File: src/rtl/cadr_cycle_timer.sv
// CADR machine-cycle timer: divides the reference clock into READ/WRITE phases and
// emits TPR0/TPCLK/TPWP/cycle-done strobes, with hang/halt, single-step and a cycle counter.
module cadr_cycle_timer #(
  parameter int unsigned CNT_W    = 6,
  parameter int unsigned R_LEN0   = 32,
  parameter int unsigned R_LEN1   = 32,
  parameter int unsigned R_LEN2   = 28,
  parameter int unsigned R_LEN3   = 20,
  parameter int unsigned R_LEN4   = 25,
  parameter int unsigned R_LEN5   = 17,
  parameter int unsigned R_LEN6   = 23,
  parameter int unsigned R_LEN7   = 15,
  parameter int unsigned W_LEN    = 12,
  parameter int unsigned WP_START = 2,
  parameter int unsigned WP_END   = 6,
  parameter int unsigned CYC_W    = 16
) (
  input  logic             i_clk,
  input  logic             i_clock_reset_b,
  input  logic [1:0]       i_sspeed,
  input  logic             i_ilong_n,
  input  logic             i_hang_n,
  input  logic             i_run,
  input  logic             i_step,
  output logic             o_tpr0,
  output logic             o_tpclk,
  output logic             o_tpwp,
  output logic             o_cycle_done,
  output logic             o_halted,
  output logic [CYC_W-1:0] o_cyc_count
);

  localparam logic [CNT_W-1:0] W_LAST = CNT_W'(W_LEN - 1);
  localparam logic [CNT_W-1:0] WP_S   = CNT_W'(WP_START);
  localparam logic [CNT_W-1:0] WP_E   = CNT_W'(WP_END);
  localparam logic [CNT_W-1:0] ONE    = CNT_W'(1);

  typedef enum logic [1:0] {StIdle, StRead, StWrite, StHalt} state_e;

  state_e           r_state, w_state_nxt;
  logic [CNT_W-1:0] r_tick, w_tick_nxt;
  logic [CNT_W-1:0] r_len, w_len_nxt, w_sel_len;
  logic             r_step_prev, r_step_seen, w_step_seen_nxt, w_step_rise;
  logic             r_tpr0, r_tpclk, r_tpwp, r_cycle_done, r_halted;
  logic [CYC_W-1:0] r_cyc_count;
  logic             w_last_write;

  assign w_step_rise  = i_step & ~r_step_prev;
  assign w_last_write = (w_state_nxt == StWrite) && (w_tick_nxt == W_LAST);

  always_comb begin
    case ({i_sspeed, i_ilong_n})
      3'd0:    w_sel_len = CNT_W'(R_LEN0);
      3'd1:    w_sel_len = CNT_W'(R_LEN1);
      3'd2:    w_sel_len = CNT_W'(R_LEN2);
      3'd3:    w_sel_len = CNT_W'(R_LEN3);
      3'd4:    w_sel_len = CNT_W'(R_LEN4);
      3'd5:    w_sel_len = CNT_W'(R_LEN5);
      3'd6:    w_sel_len = CNT_W'(R_LEN6);
      default: w_sel_len = CNT_W'(R_LEN7);
    endcase
  end

  // The READ length is latched only when READ is entered, so select changes wait a cycle.
  always_comb begin
    w_state_nxt     = r_state;
    w_tick_nxt      = r_tick;
    w_len_nxt       = r_len;
    w_step_seen_nxt = r_step_seen;
    case (r_state)
      StIdle: begin
        w_state_nxt = StRead;
        w_tick_nxt  = '0;
        w_len_nxt   = w_sel_len;
      end
      StRead: begin
        if (r_tick == r_len - ONE) begin
          w_state_nxt = StWrite;
          w_tick_nxt  = '0;
        end else begin
          w_tick_nxt = r_tick + ONE;
        end
      end
      StWrite: begin
        if (r_tick == W_LAST) begin
          w_tick_nxt = '0;
          if (!i_hang_n || !i_run) begin
            w_state_nxt     = StHalt;
            w_step_seen_nxt = 1'b0;
          end else begin
            w_state_nxt = StRead;
            w_len_nxt   = w_sel_len;
          end
        end else begin
          w_tick_nxt = r_tick + ONE;
        end
      end
      StHalt: begin
        if (i_hang_n && (i_run || r_step_seen || w_step_rise)) begin
          w_state_nxt     = StRead;
          w_tick_nxt      = '0;
          w_len_nxt       = w_sel_len;
          w_step_seen_nxt = 1'b0;
        end else if (w_step_rise) begin
          // Remember a step that arrives while hang is still held.
          w_step_seen_nxt = 1'b1;
        end
      end
      default: begin
        w_state_nxt = StIdle;
        w_tick_nxt  = '0;
      end
    endcase
  end

  always_ff @(posedge i_clk or negedge i_clock_reset_b) begin
    if (!i_clock_reset_b) begin
      r_state      <= StIdle;
      r_tick       <= '0;
      r_len        <= '0;
      r_step_prev  <= 1'b0;
      r_step_seen  <= 1'b0;
      r_tpr0       <= 1'b0;
      r_tpclk      <= 1'b0;
      r_tpwp       <= 1'b0;
      r_cycle_done <= 1'b0;
      r_halted     <= 1'b0;
      r_cyc_count  <= '0;
    end else begin
      r_state      <= w_state_nxt;
      r_tick       <= w_tick_nxt;
      r_len        <= w_len_nxt;
      r_step_prev  <= i_step;
      r_step_seen  <= w_step_seen_nxt;
      r_tpr0       <= (w_state_nxt == StRead) && (w_tick_nxt == '0);
      r_tpclk      <= (w_state_nxt == StRead);
      r_tpwp       <= (w_state_nxt == StWrite) && (w_tick_nxt >= WP_S) && (w_tick_nxt <= WP_E);
      r_cycle_done <= w_last_write;
      r_halted     <= (w_state_nxt == StHalt);
      if (w_last_write) begin
        r_cyc_count <= r_cyc_count + CYC_W'(1);
      end
    end
  end

  assign o_tpr0       = r_tpr0;
  assign o_tpclk      = r_tpclk;
  assign o_tpwp       = r_tpwp;
  assign o_cycle_done = r_cycle_done;
  assign o_halted     = r_halted;
  assign o_cyc_count  = r_cyc_count;

endmodule

File: config.mk
export PLATFORM = asap7
export DESIGN_NAME = cadr_cycle_timer
export DESIGN_NICKNAME = d
export VERILOG_FILES = /design/src/rtl/cadr_cycle_timer.sv
export SDC_FILE = /design/constraint.sdc
export NUM_CORES = 1
export LEC_CHECK = 0
export BUFFER_PORTS_ARGS = -buffer_cell BUFx3_ASAP7_75t_R
export CAP_MARGIN = 20
export CORE_ASPECT_RATIO = 0.5
export CORE_MARGIN = 1.2
export CORE_UTILIZATION = 35
export CORNER = BC
export DETAILED_ROUTE_END_ITERATION = 7
export GPL_ROUTABILITY_DRIVEN = 0
export GPL_TIMING_DRIVEN = 0
export HOLD_SLACK_MARGIN = 15.0
export MAX_ROUTING_LAYER = M5
export PLACE_DENSITY = 0.59
export SYNTH_ARGS = -nofsm -noshare
export SYNTH_HDL_FRONTEND = slang
export SYNTH_SLANG_ARGS = --single-unit
File: constraint.sdc
# times in ps, capacitances in fF
create_clock -name i_clk -period 545 [get_ports i_clk]
set_clock_uncertainty 5 [all_clocks]
set_input_delay 54.5 -clock i_clk [delete_from_list [all_inputs] [get_ports i_clk]]
set_output_delay 54.5 -clock i_clk [all_outputs]
set_load 1 [all_outputs]
File: asap7_excerpts/config.mk
# From asap7/config.mk (excerpt)
# A value set with ?= is a default, which the design's own settings replace.
export DONT_USE_CELLS          = *x1p*_ASAP7* *xp*_ASAP7*
export DONT_USE_CELLS          += SDF* ICG*
export PLACE_DENSITY ?= 0.60
export MIN_ROUTING_LAYER       ?= M2
export MIN_CLK_ROUTING_LAYER   ?= M4
export MAX_ROUTING_LAYER       ?= M7
File: asap7_excerpts/tech.lef
# From asap7/lef/asap7_tech_1x_201209.lef (excerpt)
LAYER M1
  TYPE ROUTING ;
  DIRECTION VERTICAL ;
  PITCH 0.036 ;
  WIDTH 0.018 ;
END M1
LAYER M2
  TYPE ROUTING ;
  DIRECTION HORIZONTAL ;
  WIDTH 0.018 ;
  PITCH 0.045 0.036 ;
END M2
LAYER M3
  TYPE ROUTING ;
  DIRECTION VERTICAL ;
  PITCH 0.036 ;
  WIDTH 0.018 ;
END M3
LAYER M4
  TYPE ROUTING ;
  DIRECTION HORIZONTAL ;
  PITCH 0.048 ;
  WIDTH 0.024 ;
END M4
LAYER M5
  TYPE ROUTING ;
  DIRECTION VERTICAL ;
  PITCH 0.048 ;
  WIDTH 0.024 ;
END M5
LAYER M6
  TYPE ROUTING ;
  DIRECTION HORIZONTAL ;
  PITCH 0.064 ;
  WIDTH 0.032 ;
END M6
LAYER M7
  TYPE ROUTING ;
  DIRECTION VERTICAL ;
  PITCH 0.064 ;
  WIDTH 0.032 ;
  TYPE ROUTING ;
  DIRECTION VERTICAL ;
END M7
# From asap7/lef/asap7sc7p5t_28_R_1x_220121a.lef (excerpt)
SITE asap7sc7p5t
  CLASS CORE ;
  SIZE 0.054 BY 0.270 ;
END asap7sc7p5t
File: asap7_excerpts/setRC.tcl
# From asap7/setRC.tcl (excerpt)
# Resistance in kohm and capacitance in fF, per um of wire. Final timing uses extracted values instead.
set_layer_rc -layer M2 -resistance 4.62311E-02 -capacitance 1.84542E-01
set_layer_rc -layer M3 -resistance 3.63251E-02 -capacitance 1.53955E-01
set_layer_rc -layer M4 -resistance 2.03083E-02 -capacitance 1.89434E-01
set_layer_rc -layer M5 -resistance 1.93005E-02 -capacitance 1.71593E-01
set_layer_rc -layer M6 -resistance 1.18619E-02 -capacitance 1.76146E-01
set_layer_rc -layer M7 -resistance 1.25311E-02 -capacitance 1.47030E-01
set_wire_rc -signal -resistance 3.23151E-02 -capacitance 1.73323E-01
set_wire_rc -clock -resistance 5.13971E-02 -capacitance 1.44549E-01
File: asap7_excerpts/cells.lib
/* An excerpt, not the whole library; the values are those that the flow read. Cells: for some kinds
   of gate, the type with the most instances after synthesis of run 1. It also covers part of the
   worst setup path after synthesis of run 1. Delay tables are given for some arcs of that path, cut
   to the rows and columns near its slews and loads. Of an arc's conditions, only those that set its
   delay on the path are kept. Further tables are examples, with their first few index points only.
   Units and nominal conditions, the same in each file, are given once. Everything else is left out.
   */
/* asap7/lib/NLDM/asap7sc7p5t_AO_RVT_FF_nldm_211120.lib.gz */
library (asap7sc7p5t_AO_RVT_FF_nldm_211120) {
  delay_model : table_lookup;
  capacitive_load_unit (1,ff);
  leakage_power_unit : "1pW";
  time_unit : "1ps";
  voltage_unit : "1V";
  nom_temperature : 0;
  nom_voltage : 0.77;
  operating_conditions (PVT_0P77V_0C) {
    process : 1;
    temperature : 0;
    voltage : 0.77;
  }
  lu_table_template (delay_template_7x7_x1) {
    variable_1 : input_net_transition;
    variable_2 : total_output_net_capacitance;
  }
  cell (AO221x2_ASAP7_75t_R) {
    area : 0.16038;
    pin (Y) {
      direction : output;
      function : "(A1 * A2) + (B1 * B2) + (C)";
      timing () {
        related_pin : "C";
        timing_sense : positive_unate;
        timing_type : combinational;
        when : "(A1 * !A2 * B1 * !B2)";
        cell_fall (delay_template_7x7_x1) {
          index_1 ("10, 20");
          index_2 ("2.88, 5.76");
          values ( \
            "29.6882, 34.4328", \
            "31.9456, 36.6931" \
          );
        }
      }
    }
    pin (A1) {
      direction : input;
      capacitance : 0.523944;
    }
    pin (A2) {
      direction : input;
      capacitance : 0.489429;
    }
    pin (B1) {
      direction : input;
      capacitance : 0.570629;
    }
    pin (B2) {
      direction : input;
      capacitance : 0.537131;
    }
    pin (C) {
      direction : input;
      capacitance : 0.533998;
    }
  }
  cell (AOI22x1_ASAP7_75t_R) {
    area : 0.1458;
    pin (Y) {
      direction : output;
      function : "(!A1 * !B1) + (!A1 * !B2) + (!A2 * !B1) + (!A2 * !B2)";
      timing () {
        related_pin : "B1";
        timing_sense : negative_unate;
        timing_type : combinational;
        when : "(!A1 * A2 * B2)";
        cell_rise (delay_template_7x7_x1) {
          index_1 ("10, 20");
          index_2 ("0.72, 1.44, 2.88");
          values ( \
            "10.5773, 12.4419, 16.1565", \
            "12.6833, 14.7445, 18.5666" \
          );
        }
      }
    }
    pin (A1) {
      direction : input;
      capacitance : 1.19891;
    }
    pin (A2) {
      direction : input;
      capacitance : 1.33496;
    }
    pin (B1) {
      direction : input;
      capacitance : 1.10319;
    }
    pin (B2) {
      direction : input;
      capacitance : 1.24856;
    }
  }
}
/* asap7/lib/NLDM/asap7sc7p5t_INVBUF_RVT_FF_nldm_220122.lib.gz */
library (asap7sc7p5t_INVBUF_RVT_FF_nldm_211120) {
  lu_table_template (delay_template_7x7_x1) {
    variable_1 : input_net_transition;
    variable_2 : total_output_net_capacitance;
  }
  power_lut_template (power_template_7x7_x1) {
    variable_1 : input_transition_time;
    variable_2 : total_output_net_capacitance;
  }
  cell (BUFx6f_ASAP7_75t_R) {
    area : 0.1458;
    pin (Y) {
      direction : output;
      function : "A";
      timing () {
        related_pin : "A";
        timing_sense : positive_unate;
        timing_type : combinational;
        cell_fall (delay_template_7x7_x1) {
          index_1 ("10, 20");
          index_2 ("5.76, 11.52, 23.04");
          values ( \
            "14.9841, 17.745, 22.5971", \
            "18.0847, 20.795, 25.6444" \
          );
        }
      }
    }
    pin (A) {
      direction : input;
      capacitance : 1.33316;
    }
  }
  cell (INVx1_ASAP7_75t_R) {
    area : 0.04374;
    leakage_power () {
      value : 32.6162;
    }
    pin (Y) {
      direction : output;
      function : "!A";
      internal_power () {
        related_pin : "A";
        rise_power (power_template_7x7_x1) {
          index_1 ("5, 10, 20");
          index_2 ("0.72, 1.44, 2.88");
          values ( \
            "0.156114, 0.160783, 0.164614", \
            "0.150311, 0.153121, 0.155965", \
            "0.152338, 0.153436, 0.154352" \
          );
        }
      }
    }
    pin (A) {
      direction : input;
      capacitance : 0.683716;
    }
  }
}
/* asap7/lib/NLDM/asap7sc7p5t_OA_RVT_FF_nldm_211120.lib.gz */
library (asap7sc7p5t_OA_RVT_FF_nldm_211120) {
  lu_table_template (delay_template_7x7_x1) {
    variable_1 : input_net_transition;
    variable_2 : total_output_net_capacitance;
  }
  cell (OA211x2_ASAP7_75t_R) {
    area : 0.11664;
    pin (Y) {
      direction : output;
      function : "(A1 * B * C) + (A2 * B * C)";
      timing () {
        related_pin : "C";
        timing_sense : positive_unate;
        timing_type : combinational;
        when : "(A1 * A2 * B)";
        cell_fall (delay_template_7x7_x1) {
          index_1 ("20, 40, 80");
          index_2 ("1.44, 2.88");
          values ( \
            "31.9513, 34.8739", \
            "39.046, 41.9706", \
            "51.105, 54.2167" \
          );
        }
      }
    }
    pin (A1) {
      direction : input;
      capacitance : 0.541166;
    }
    pin (A2) {
      direction : input;
      capacitance : 0.570419;
    }
    pin (B) {
      direction : input;
      capacitance : 0.437017;
    }
    pin (C) {
      direction : input;
      capacitance : 0.447261;
    }
  }
}
/* asap7/lib/NLDM/asap7sc7p5t_SIMPLE_RVT_FF_nldm_211120.lib.gz */
library (asap7sc7p5t_SIMPLE_RVT_FF_nldm_250407) {
  lu_table_template (delay_template_7x7) {
    variable_1 : input_net_transition;
    variable_2 : total_output_net_capacitance;
  }
  cell (AND3x1_ASAP7_75t_R) {
    area : 0.08748;
    cell_leakage_power : 64.4823;
    leakage_power () {
      value : 64.4823;
    }
    pin (Y) {
      direction : output;
      function : "(A * B * C)";
    }
    pin (A) {
      direction : input;
      capacitance : 0.653322;
    }
    pin (B) {
      direction : input;
      capacitance : 0.612447;
    }
    pin (C) {
      direction : input;
      capacitance : 0.645417;
    }
  }
  cell (NAND2x1_ASAP7_75t_R) {
    area : 0.08748;
    cell_leakage_power : 73.0228;
    leakage_power () {
      value : 73.0228;
    }
    pin (Y) {
      direction : output;
      function : "(!A) + (!B)";
    }
    pin (A) {
      direction : input;
      capacitance : 1.07898;
    }
    pin (B) {
      direction : input;
      capacitance : 1.08055;
    }
  }
  cell (OR3x1_ASAP7_75t_R) {
    area : 0.08748;
    cell_leakage_power : 72.8067;
    leakage_power () {
      value : 72.8067;
    }
    pin (Y) {
      direction : output;
      function : "(A) + (B) + (C)";
    }
    pin (A) {
      direction : input;
      capacitance : 0.653695;
    }
    pin (B) {
      direction : input;
      capacitance : 0.613187;
    }
    pin (C) {
      direction : input;
      capacitance : 0.646268;
    }
  }
  cell (OR4x1_ASAP7_75t_R) {
    area : 0.10206;
    pin (Y) {
      direction : output;
      function : "(A) + (B) + (C) + (D)";
      timing () {
        related_pin : "D";
        timing_sense : positive_unate;
        timing_type : combinational;
        cell_fall (delay_template_7x7) {
          index_1 ("10, 20");
          index_2 ("1.44, 2.88");
          values ( \
            "29.148, 33.85", \
            "30.6621, 35.3639" \
          );
        }
      }
    }
    pin (A) {
      direction : input;
      capacitance : 0.65693;
    }
    pin (B) {
      direction : input;
      capacitance : 0.613645;
    }
    pin (C) {
      direction : input;
      capacitance : 0.612334;
    }
    pin (D) {
      direction : input;
      capacitance : 0.630443;
    }
  }
  cell (XNOR2x1_ASAP7_75t_R) {
    area : 0.17496;
    pin (Y) {
      direction : output;
      function : "(A * B) + (!A * !B)";
      timing () {
        related_pin : "B";
        timing_sense : positive_unate;
        timing_type : combinational;
        when : "A";
        cell_fall (delay_template_7x7) {
          index_1 ("20, 40");
          index_2 ("2.88, 5.76, 11.52");
          values ( \
            "22.3421, 28.3124, 39.9252", \
            "26.6843, 32.6886, 44.311" \
          );
        }
      }
    }
    pin (A) {
      direction : input;
      capacitance : 1.68122;
    }
    pin (B) {
      direction : input;
      capacitance : 1.69924;
    }
  }
}
/* asap7/lib/NLDM/asap7sc7p5t_SEQ_RVT_FF_nldm_220123.lib */
library (asap7sc7p5t_SEQ_RVT_FF_nldm_220123) {
  lu_table_template (delay_template_7x7) {
    variable_1 : input_net_transition;
    variable_2 : total_output_net_capacitance;
  }
  power_lut_template (passive_power_template_7x1) {
    variable_1 : input_transition_time;
  }
  cell (DFFASRHQNx1_ASAP7_75t_R) {
    area : 0.37908;
    leakage_power () {
      value : 190.671;
    }
    pin (QN) {
      direction : output;
      function : "IQN";
      timing () {
        related_pin : "CLK";
        timing_sense : non_unate;
        timing_type : rising_edge;
        cell_fall (delay_template_7x7) {
          index_1 ("5, 10, 20");
          index_2 ("1.44, 2.88, 5.76, 11.52");
          values ( \
            "40.4407, 46.7566, 56.3899, 71.9257", \
            "41.9779, 48.2945, 57.9249, 73.4601", \
            "44.7739, 51.0991, 60.73, 76.2625" \
          );
        }
      }
    }
    pin (CLK) {
      direction : input;
      capacitance : 0.503152;
      internal_power () {
        when : "(!D * !RESETN * !SETN * !QN)";
        rise_power (passive_power_template_7x1) {
          index_1 ("5, 10, 20");
          values ( \
            "0.3345, 0.32966, 0.324972" \
          );
        }
      }
    }
    pin (D) {
      direction : input;
      capacitance : 0.623429;
    }
    pin (RESETN) {
      direction : input;
      capacitance : 0.802909;
    }
    pin (SETN) {
      direction : input;
      capacitance : 1.16446;
    }
    ff (IQN,IQNN) {
      clear : "!SETN";
      clocked_on : "CLK";
      next_state : "!D";
      preset : "!RESETN";
    }
  }
}
# Yosys cells after proc, flatten, opt, wreduce, memory -nomap -nowiden
# Cells that the tools add are included.
dict set report word_totals {
  regBits 37
  elab_cells 75
}
dict set report op_classes {
  add_sub_neg 3
  order_cmp 2
  eq_ne 20
  mux 19
  n_bitwise 2
  reduce_logical 18
}
# operator count
set op_table {}
lappend op_table {{two-way mux 6 bit} 6}
lappend op_table {{one-hot mux 6 bit (6 select lines)} 1}
lappend op_table {{one-hot mux 6 bit (4 select lines)} 1}
lappend op_table {{one-hot mux 6 bit (3 select lines)} 1}
lappend op_table {{adder 16 x 1 -> 16 bit, second input constant} 1}
lappend op_table {{equality test 6 x 4 -> 1 bit, second input constant} 2}
lappend op_table {{equality test 3 bit, second input constant} 3}
lappend op_table {{equality test 2 bit, second input constant} 4}
lappend op_table {{two-way mux 2 bit} 4}
lappend op_table {{inequality test 2 bit, second input constant} 4}
lappend op_table {{one-hot mux 2 bit (4 select lines)} 1}
lappend op_table {{AND reduction 4 bit} 2}
lappend op_table {{adder 6 x 1 -> 6 bit, second input constant} 1}
lappend op_table {{equality test 3 x 2 -> 1 bit, second input constant} 2}
lappend op_table {{equality test 6 bit} 1}
lappend op_table {{>= comparator 6 x 2 -> 1 bit, second input constant} 1}
lappend op_table {{less-or-equal comparator 6 x 3 -> 1 bit, second input constant} 1}
lappend op_table {{logical NOT 6 bit} 1}
lappend op_table {{subtractor 6 x 1 -> 6 bit, second input constant} 1}
lappend op_table {{logical AND 1 bit} 5}
lappend op_table {{equality test 2 x 1 -> 1 bit, second input constant} 2}
lappend op_table {{two-way mux 1 bit} 4}
lappend op_table {{equality test 3 x 1 -> 1 bit, second input constant} 1}
lappend op_table {{logical NOT 3 bit} 1}
lappend op_table {{10 further kinds} 13}

# Longest topological paths before layout
# Gate-level depths: netlist of run 1.
dict set report depth {
  ltp_word 9
  ltp_mapped 11
  depth_no_buf 9
}

# Least setup slack after synthesis of run 1
# OpenSTA, ideal clock, no wires.
dict set report synth_timing {
  kind {flip-flop to flip-flop}
  startpoint {register r_tick[5]}
  endpoint {register r_cyc_count[12] (netlist: o_cyc_count[12])}
  setup_time_ps 15.4
  arrival_ps 299.6
  required_time_ps 524.6
  slack_ps 225.0
  path_stages_with_launch 10
  n_path_buf 1
  period_less_slack_ps 320.0
  path_cell_list {DFFASRHQNx1 XNOR2x1 OA211x2 AO21x2 OR4x1 AO221x1 AO221x2 BUFx6f OR5x1 AOI22x1}
}
dict set report synth_via {
  elab_chain_cells 5
}
# item line
set synth_lines {}
lappend synth_lines {{start, declared} 41} ;# logic [CNT_W-1:0] r_tick, w_tick_nxt;
lappend synth_lines {{start signal, assigned} 131} ;# r_tick <= w_tick_nxt;
lappend synth_lines {{adder 6 x 1 -> 6 bit, or another cell as far along} {81, 95}}
lappend synth_lines {{two-way mux 6 bit, or another cell as far along} 85} ;# if (r_tick == W_LAST) begin
lappend synth_lines {{one-hot mux 6 bit (4 select lines) / one-hot mux 2 bit (4 select lines) (equally long branches)} 70} ;# case (r_state)
lappend synth_lines {{equality test 6 x 4 -> 1 bit / equality test 2 bit (equally long branches)} 49} ;# assign w_last_write = (w_state_nxt == StWrite) && (w_tick_nxt == W_LAST);
lappend synth_lines {{logical AND 1 bit *} 49}
lappend synth_lines {{end signal, assigned} 141} ;# r_cyc_count <= r_cyc_count + CYC_W'(1);
lappend synth_lines {{end, declared} 45} ;# logic [CYC_W-1:0] r_cyc_count;
# Every way passes the cells marked *; elsewhere a longest branch is shown, timed or not.
# A chain may end at the register's enable or synchronous reset.

# Worst setup path in the final report of run 1
# Same ends and word-level chain as after synthesis.

# Use of the excerpt's cells after synthesis of run 1
# cell count total_area_um2
set synth_cells_by_type {}
lappend synth_cells_by_type {INVx1 42 1.837}
lappend synth_cells_by_type {DFFASRHQNx1 37 14.026}
lappend synth_cells_by_type {OR3x1 18 1.575}
lappend synth_cells_by_type {NAND2x1 14 1.225}
lappend synth_cells_by_type {OR4x1 13 1.327}
lappend synth_cells_by_type {AND3x1 13 1.137}
lappend synth_cells_by_type {XNOR2x1 9 1.575}
lappend synth_cells_by_type {OA211x2 3 0.350}
lappend synth_cells_by_type {AOI22x1 2 0.292}
lappend synth_cells_by_type {AO221x2 1 0.160}
lappend synth_cells_by_type {BUFx6f 1 0.146}
lappend synth_cells_by_type {{other types (24)} 101 11.168}
lappend synth_cells_by_type {{all cells} 254 34.817}

# Cell delays on the worst setup path before layout of run 1
# OpenSTA, ideal clock, no wires.
dict set report synth_launch {
  kind {flip-flop to flip-flop}
  launch_clock_arrival_ps 0.0
}
# cell arc edge_in_out input_transition_ps fanout load_fF cell_delay_ps
set synth_arcs {}
lappend synth_arcs {DFFASRHQNx1 CLK->QN rise->fall 0.0 5 5.46 53.8}
lappend synth_arcs {XNOR2x1 B->Y fall->fall 39.0 7 5.90 32.8}
lappend synth_arcs {OA211x2 C->Y fall->fall 34.7 2 1.87 38.0}
lappend synth_arcs {AO21x2 B->Y fall->fall 12.5 4 2.29 21.3}
lappend synth_arcs {OR4x1 D->Y fall->fall 10.2 3 2.17 31.6}
lappend synth_arcs {AO221x1 A2->Y fall->fall 17.3 3 1.73 26.9}
lappend synth_arcs {AO221x2 C->Y fall->fall 13.7 6 4.31 32.9}
lappend synth_arcs {BUFx6f A->Y fall->fall 17.6 10 6.54 17.7}
lappend synth_arcs {OR5x1 D->Y fall->fall 9.2 1 1.10 33.5}
lappend synth_arcs {AOI22x1 B1->Y fall->rise 13.5 1 0.62 11.1}
dict set report synth_capture {
  arrival_ps 299.6
  required_time_ps 524.6
  slack_ps 225.0
}

==> results of run 1 <==
==> cell type report <==
cell class	count	area [sq um]	area share (%)
Inverter	42	1.837	4.451
Tie cell	37	1.618	3.921
Clock buffer	6	0.5832	1.413
Buffer	8	0.6707	1.625
Multi-Input combinational cell	166	18.24	44.19
Sequential cell	37	14.03	33.98
Timing Repair Buffer	31	2.668	6.464
Clock inverter	2	0.1750	0.4239
Tap cell	50	1.458	3.532
==> worst max-delay path by stage <==
| stage | startpoint | to | slack (ps) | cells past startpoint |
|---|---|---|---|---|
| after floorplan | r_tick[5] | o_cyc_count[12] | 225 | 9 |
| after global placement | r_tick[5] | o_cyc_count[12] | 205 | 9 |
| after detailed placement | r_tick[5] | o_cyc_count[12] | 203 | 9 |
| after CTS | r_tick[5] | o_cyc_count[12] | 201 | 9 |
| after global routing | r_tick[5] | o_cyc_count[12] | 192 | 9 |
| final | r_tick[5] | o_cyc_count[12] | 199 | 9 |
==> through the flow <==
step	worst slack, ps	total power [mW]	hold WS (ps)	instances
2_1_floorplan	225.0	0.08783	32.60	290
3_3_place_gp	205.1	0.09272	37.01	368
3_5_place_dp	203.0	0.09300	37.24	368
4_1_cts	201.3	0.1572	15.91	377
5_1_grt	191.9	0.1622	21.00	379
6_report	199.0	0.1562	22.80	379
==> sequential cells by signal, indices dropped and copies added, names as in the netlist <==
signal        cells
o_cycle_done      1
r_tick            6
o_halted          1
o_tpclk           1
r_len             6
r_step_seen       1
o_tpwp            1
r_step_prev       1
o_tpr0            1
r_state           2
o_cyc_count      16
==> timing repair <==
item                       CTS  global route
setup buffers                0             0
hold endpoints to repair     1             2
setup endpoints to repair    0             0
hold buffers                 1             2
==> per-layer routing <==
| layer | global-route usage, % | vias up | part of all wire [%] | routed length [microns] |
|---|---|---|---|---|
| M7 | - | - | 0 | 0 |
| M6 | - | 0 | 0 | 0 |
| M5 | 2.284 | 0 | 5.0 | 34 |
| M4 | 1.707 | 33 | 7.0 | 48 |
| M3 | 10.82 | 128 | 47 | 323 |
| M2 | 12.69 | 1397 | 40 | 273 |
| M1 | - | 962 | - | - |
==> cells in the final DEF, fill, tap and decap left out, types with 3 or more instances in the layout <==
cell	n
AND3x1	13
OR2x2	7
AND2x2	10
OA21x2	6
BUFx4	5
AOI21x1	4
AND4x1	4
XOR2x2	3
AO21x1	11
INVx1	42
BUFx3	29
NOR2x1	9
BUFx2	10
NAND3x1	5
OR5x1	7
OA211x2	3
OR3x1	18
TIEHIx1	37
OR4x1	13
XNOR2x1	9
DFFASRHQNx1	37
OAI21x1	5
XNOR2x2	10
NAND2x1	14
==> worst max-delay path, stage by stage, from the launching register on <==
cell and delay [ps]:
DFFASRHQNx1 62, XNOR2x1 35, OA211x2 40, AO21x2 23
OR4x1 34, AO221x1 30, AO221x2 36, BUFx6f 20
OR5x1 34, AOI22x1 12
==> cell families (layout without fill, tap and decap cells) <==
| logic type | Yosys count | in the layout | synth area share [%] |
|---|---|---|---|
| AOI/OAI and AO/OA | 37 | 37 | 11.89 |
| xor gates and xnor gates | 22 | 22 | 10.51 |
| buffers and inverters | 50 | 89 | 7.203 |
| DFF | 37 | 37 | 40.28 |
| other | 1 | 37 | 0.1256 |
| and+or+nand+nor | 107 | 107 | 29.98 |
==> where the power goes <==
part / internal (mW) / switching (mW) / leakage [nW]
clock: 0.0267 / 0.0381 / 0.554
combinational: 0.00662 / 0.0108 / 20.3
sequential: 0.0730 / 0.00104 / 4.26
==> impl_metrics.toml, run 1 <==
[detailed_routing]
ant_nets = 0
post_drt_wl_per_cell_microns = 1.797
vias = 2520
drtIter0Drc = 97
drc = 0
wl_microns = 681
viasPerCell = 6.649
drtPass1Iterations = 2

[placed_design]
dpl-instance-area_sq_um = 40.30
portBuffers = 28
hpwl_microns = 521.2

[sta]
fmax_mhz = 2890
rsz0062_at_grt = "false"
period_share_pct = 63.49
hold_viol = 0
slew_headroom_pct = 72.38
worst_pin_slew_ps = 88.39
finalSetupTns_ps = 0
setup_viol = 0
maxSlewViolCount = 0
min_period_ps = 346.0

[setup_path]
worstSetupPathType = "reg -> reg"
critPathLaunchType = "register"
rrSetupSlack_ps = 199
rr_worst_depth = 9
crit_fanout = 10
timing.rr.start = "r_tick[5]"
worstPathRequired_ps = 571
cp-end-kind = "register"
crit_arrival_ps = 372
r2r-end = "o_cyc_count[12]"

[clocking]
clockBufferDepth = 2
numClockSinks = 37
htree_levels = 2
numCtsBuffers = 5
clk_pin_slew_ps = 18
clock-root-buffer = "BUFx4"
clock_latency_ps = 42
tritoncts = "built"
cts_resized = 0

[finish]
utilization_pct = 43.55
area_growth_pct = 18.55
fillers = 497
antenna_cells = 0
drive_gt1_share_pct = 28.57
layout.nets = 336
stdcell_area_sq_um = 41.28

[floorplanning]
start_util_pct = 36.74
fp.dieW_microns = 16.51
dieArea_sq_um = 156.0
fp-row-count = 25
core_area_sq_um = 94.77
io_pins = 29
die_h_microns = 9.453

[status]
status = "completed"

[power]
leakage_nw = 25.10
p_per_area_nw_per_um2 = 3785
ir_drop_uv = 1254

[min_path]
min_from = "i_sspeed[1]"
hold_end = "r_len[0]"
whs_path_depth = 2
hp-class = "in -> reg"

[yosys]
synth.distinct_cells = 35
syn_area_sq_um = 34.82
ys_seq_area_share_pct = 40.28
synth_top_area_share_pct = 40.28
ys_ff_latch = 37
yosysMostFrequentCell = "INVx1"
synthTopCellsByArea = "DFFASRHQNx1, INVx1, XNOR2x2"
ys_warn_count = 1
yosys.area.top_type = "DFFASRHQNx1"
async_reset_ff_share_pct = 100.0
synthesis.instances = 254
synth_top_cells_by_count = "INVx1, DFFASRHQNx1, OR3x1"
synthFlopType = "DFFASRHQNx1"
avgSynthCellArea_sq_um = 0.1371

[grt]
grt_pass1_vias = 2426
track_usage_pct = 7.315
grt_pass1_wl_mm = 1.116
grt_overflow_total = 0
grt_max_degree = 38

[run]
cap_violations = 0
(Power assumes the default switching activity.)
==> run 2, diff against run 1 <==
PLACE_DENSITY = 0.61   (was 0.59)
clock period = 284 ps   (was 545 ps; I/O delays follow)
==> impl_metrics.toml, run 2 (synthesis gave the netlist of run 1 again) <==
[status]
status = "complete, but fails checks"
violations = "negative setup slack"

[clocking]
htree_levels = 2
clk_pin_slew_ps = 19
clockBufferDepth = 2
numClockSinks = 37
numCtsBuffers = 5
clock-root-buffer = "BUFx4"
tritoncts = "built"
clock_latency_ps = 43

[sta]
rsz0062_at_grt = "true"
period_share_pct = 108.8
min_period_ps = 309.0
setup_viol = 19
worst_pin_slew_ps = 141.9
maxSlewViolCount = 0
slew_headroom_pct = 55.66
hold_viol = 0
fmax_mhz = 3236
setup_ws_ps = -25.05

[grt]
grt_overflow_total = 0
grt_pass1_vias = 2519
grt_max_degree = 38
grt_pass1_wl_mm = 1.168
track_usage_pct = 7.664

[floorplanning]
dieArea_sq_um = 156.0
fp.dieW_microns = 16.51
fp-row-count = 25
start_util_pct = 36.74
die_h_microns = 9.453
io_pins = 29
core_area_sq_um = 94.77

[setup_path]
crit_arrival_ps = 333
crit_path_max_incr_delay_ps = 52
cp-end-kind = "register"
worstPathRequired_ps = 308
crit_fanout = 7
cp_cell_sequence = "BUFx3, NAND2x2, OR4x1, AO32x1, OR3x2, AO32x1, AO221x2, BUFx6f, OR5x1, AOI22x1"
crit_top_cell = "AO32x1"
worst_path_max_delay_cell = "DFFASRHQNx1"
rr_worst_depth = 10
critPathLaunchType = "register"
worstSetupPathType = "reg -> reg"

[finish]
final_common_cell = "BUFx3"
final_cell_mix = "BUFx3, INVx1, DFFASRHQNx1, TIEHIx1, OR3x1"
largest_register_ffs = 16
antenna_cells = 0
drive_gt1_share_pct = 37.64
stdcell_area_sq_um = 44.96
area_growth_pct = 29.15
layout.nets = 371
utilization_pct = 47.45

[min_path]
hp-class = "in -> async"

[detailed_routing]
drc = 0
vias = 2668
viasPerCell = 6.444
post_drt_wl_per_cell_microns = 1.744
wl_microns = 722
ant_nets = 0
drtIter0Drc = 77
drtPass1Iterations = 4

[placed_design]
hpwl_microns = 519.7
dpl-instance-area_sq_um = 40.37
portBuffers = 28

[power]
leakage_nw = 30.22
p_per_area_nw_per_um2 = 7327
ir_drop_uv = 2229

[run]
cap_violations = 0
-- run 2: cell count changes in the layout (fill, tap and decap cells not counted), moves of 2 or more --
cell,delta
BUFx3,+24
BUFx2,+6
BUFx6f,+3
NAND2x1,-2
NAND2x2,+2
NOR2x1,-2
NOR2x2,+2
-- run 2: power breakdown --
group	switching, mW	leakage [nW]	internal [mW]
Clock	0.0749	0.756	0.0710
Sequential	0.00147	4.26	0.140
Combinational	0.0233	25.2	0.0187
-- run 2: repair_timing --
| action | 4_1_cts | 5_1_grt |
|---|---|---|
| gates resized for setup | 8 | 5 |
| hold endpoints to repair | 45 | 0 |
| hold buffers | 12 | 0 |
| setup buffers | 22 | 5 |
| pin swaps | 22 | 10 |
| gates cloned | 1 | 0 |
| endpoints found under the setup margin | 19 | 19 |
-- run 2: worst paths after layout --
kind                                 startpoint         endpoint  slack, ps
worst max-delay path                  r_tick[5]  o_cyc_count[12]        -25
worst min register to register  o_cyc_count[15]  o_cyc_count[15]         37
worst max register to register        r_tick[5]  o_cyc_count[12]        -25
max in group asynchronous       i_clock_reset_b   o_cyc_count[5]        220
min in group i_clk                  i_sspeed[0]         r_len[1]         17
worst min-delay path            i_clock_reset_b         r_len[4]         17
-- run 2: worst max-delay path: cells and delay by family (launching register included) --
| family | cells | cell delay, ps |
|---|---|---|
| buffers and inverters | 2 | 38 |
| AOI/OAI and AO/OA | 4 | 97 |
| and+or+nand+nor | 4 | 100 |
| DFF | 1 | 52 |
-- run 2: final cells by class --
cell class / instances / area (sq um)
tie: 37 / 1.618
clock inverter: 2 / 0.1895
multi-input combinational: 166 / 18.57
timing repair buffer: 68 / 5.949
fill: 487 / 49.81
tap: 50 / 1.458
inverter: 42 / 1.852
sequential: 37 / 14.03
clock buffer: 6 / 0.7436
buffer: 6 / 0.5540
-- run 2: routing by layer --
| metal | wire length [microns] | part of all wire (%) | up-vias | GRT usage [%] |
|---|---|---|---|---|
| M7 | 0 | 0 | - | - |
| M6 | 0 | 0 | 0 | - |
| M5 | 31 | 4.3 | 0 | 2.067 |
| M4 | 46 | 6.4 | 34 | 1.707 |
| M3 | 360 | 50 | 124 | 11.97 |
| M2 | 283 | 39 | 1482 | 12.92 |
| M1 | - | - | 1028 | - |
-- run 2: through the flow --
| stage | TNS (ps) | setup WS (ps) | power, mW | instances | hold WS [ps] |
|---|---|---|---|---|---|
| 2_1_floorplan | -312.9 | -23.26 | 0.1686 | 290 | 6.497 |
| 3_3_place_gp | -651.6 | -43.87 | 0.1779 | 368 | 24.69 |
| 3_5_place_dp | -673.1 | -44.39 | 0.1784 | 368 | 24.75 |
| 4_1_cts | -302.2 | -21.91 | 0.3309 | 409 | 15.52 |
| 5_1_grt | -449.9 | -29.73 | 0.3408 | 414 | 15.48 |
| 6_report | -344.6 | -25.05 | 0.3294 | 414 | 16.81 |
==> run 3, diff against run 2 <==
BUFFER_PORTS_ARGS = -buffer_cell BUFx2_ASAP7_75t_R   (was -buffer_cell BUFx3_ASAP7_75t_R)
==> impl_metrics.toml, run 3 (synthesis gave the netlist of run 1 again) <==
[status]
status = "complete, but fails checks"
violations = "negative setup slack"

[finish]
layout.nets = 369
antenna_cells = 0
final_cells = 412
final_cell_mix = "BUFx2, INVx1, DFFASRHQNx1, TIEHIx1, BUFx3"
fillers = 497
utilization_pct = 46.51
area_growth_pct = 26.59
drive_gt1_share_pct = 37.29
largest_register_ffs = 16
final_common_cell = "BUFx2"
stdcell_area_sq_um = 44.08

[sta]
worst_pin_slew_ps = 119.2
fmax_mhz = 3220
setup_viol = 16
setup_ws_ps = -26.59
min_period_ps = 310.6
slew_headroom_pct = 62.74
rsz0062_at_grt = "true"
hold_ws_ps = 18.60
period_share_pct = 109.4
hold_viol = 0
maxSlewViolCount = 0

[power]
ir_drop_uv = 2317
p_switching_mw = 0.09682
p_per_area_nw_per_um2 = 6940
leakage_nw = 28.38
internal_power_mw = 0.2090
pwr-share-seq_pct = 46.3
switching_share_pct = 31.65
p_comb_share_pct = 13.1
p_clk_share_pct = 40.6

[grt]
track_usage_pct = 7.624
grt_pass1_wl_mm = 1.174
grt_overflow_total = 0
grt_pass1_vias = 2505
grt_max_degree = 36

[clocking]
clock-root-buffer = "BUFx4"
clockBufferDepth = 2
numClockSinks = 37
tritoncts = "built"
clk_pin_slew_ps = 18
clock_latency_ps = 42
numCtsBuffers = 5
htree_levels = 2

[floorplanning]
fp-row-count = 25
dieArea_sq_um = 156.0
fp.dieW_microns = 16.51
io_pins = 29
core_area_sq_um = 94.77
start_util_pct = 36.74
die_h_microns = 9.453

[detailed_routing]
post_drt_wl_per_cell_microns = 1.772
drc = 0
drtPass1Iterations = 3
vias = 2695
wl_microns = 730
viasPerCell = 6.541
drtIter0Drc = 64
ant_nets = 0

[placed_design]
dp_cells = 368
dpl-instance-area_sq_um = 39.96
portBuffers = 28
hpwl_microns = 507.8

[setup_path]
rrSetupSlack_ps = -27
worstPathRequired_ps = 308
cp-end-kind = "register"
crit_fanout = 7
crit_arrival_ps = 335
worstSetupPathType = "reg -> reg"
critPathLaunchType = "register"

[min_path]
hp-class = "in -> reg"

[run]
cap_violations = 0
[run 3: cell types whose count changed in the layout (fill, tap and decap cells not counted), moves of 2 or more]
cell,before,now
BUFx2,16,45
INVx1,41,39
INVx2,1,3
BUFx3,53,25
[run 3: critical path, stage by stage, from the launching register on]
cell         delay [ps]
DFFASRHQNx1          49
BUFx3                17
XNOR2x2              25
OR3x2                25
AO21x2               22
OR4x1                29
AO221x1              26
AO221x2              36
BUFx6f               20
OR4x1                30
XNOR2x1              10
[run 3: worst paths after layout]
path	start	to	cells after the start
min in group asynchronous	i_clock_reset_b	o_halted	3
max in group asynchronous	i_clock_reset_b	r_len[0]	4
setup reg to reg	r_len[1]	o_cyc_count[15]	10
hold reg to reg	o_cyc_count[15]	o_cyc_count[15]	2
hold / removal	i_sspeed[1]	r_len[5]	4
setup / recovery	r_len[1]	o_cyc_count[15]	10
[run 3: metrics by stage]
step           setup WS [ps]  setup TNS, ps  total power [mW]
3_3_place_gp          -43.98         -653.1            0.1771
2_1_floorplan         -23.26         -312.9            0.1686
6_report              -26.59         -338.1            0.3059
3_5_place_dp          -47.03         -720.3            0.1777
4_1_cts               -23.36         -303.8            0.3069
5_1_grt               -31.72         -413.1            0.3162
[run 3: layout make-up]
type	instances	area [sq um]	share of cell area, %
Buffer	7	0.6707	1.522
Tie cell	37	1.618	3.672
Multi-Input combinational cell	166	18.50	41.98
Clock inverter	2	0.1750	0.3970
Tap cell	50	1.458	3.308
Timing Repair Buffer	65	5.161	11.71
Clock buffer	6	0.5832	1.323
Inverter	42	1.881	4.267
Sequential cell	37	14.03	31.82
[run 3: layer usage]
metal / routed length, microns / vias up / track usage, %
M7: 0 / - / -
M6: 0 / 0 / -
M5: 37 / 0 / 2.067
M4: 57 / 35 / 1.962
M3: 352 / 134 / 11.57
M2: 282 / 1500 / 13.00
M1: - / 1026 / -
[run 3: power groups by stage]
stage	sequential [mW]	clock [mW]	combinational, mW
finish	0.142	0.124	0.0401
global route	0.142	0.132	0.0423
CTS	0.142	0.126	0.0388
detailed placement	0.146	0	0.0315
global placement	0.146	0	0.0310
floorplan	0.146	0	0.0227
[run 3: repair_timing]
action	CTS	global route
hold buffers	12	0
pin swaps	21	9
setup buffers	21	3
resized for setup	8	6
hold endpoints to repair	45	0
cloned	1	0
setup endpoints to repair	19	18
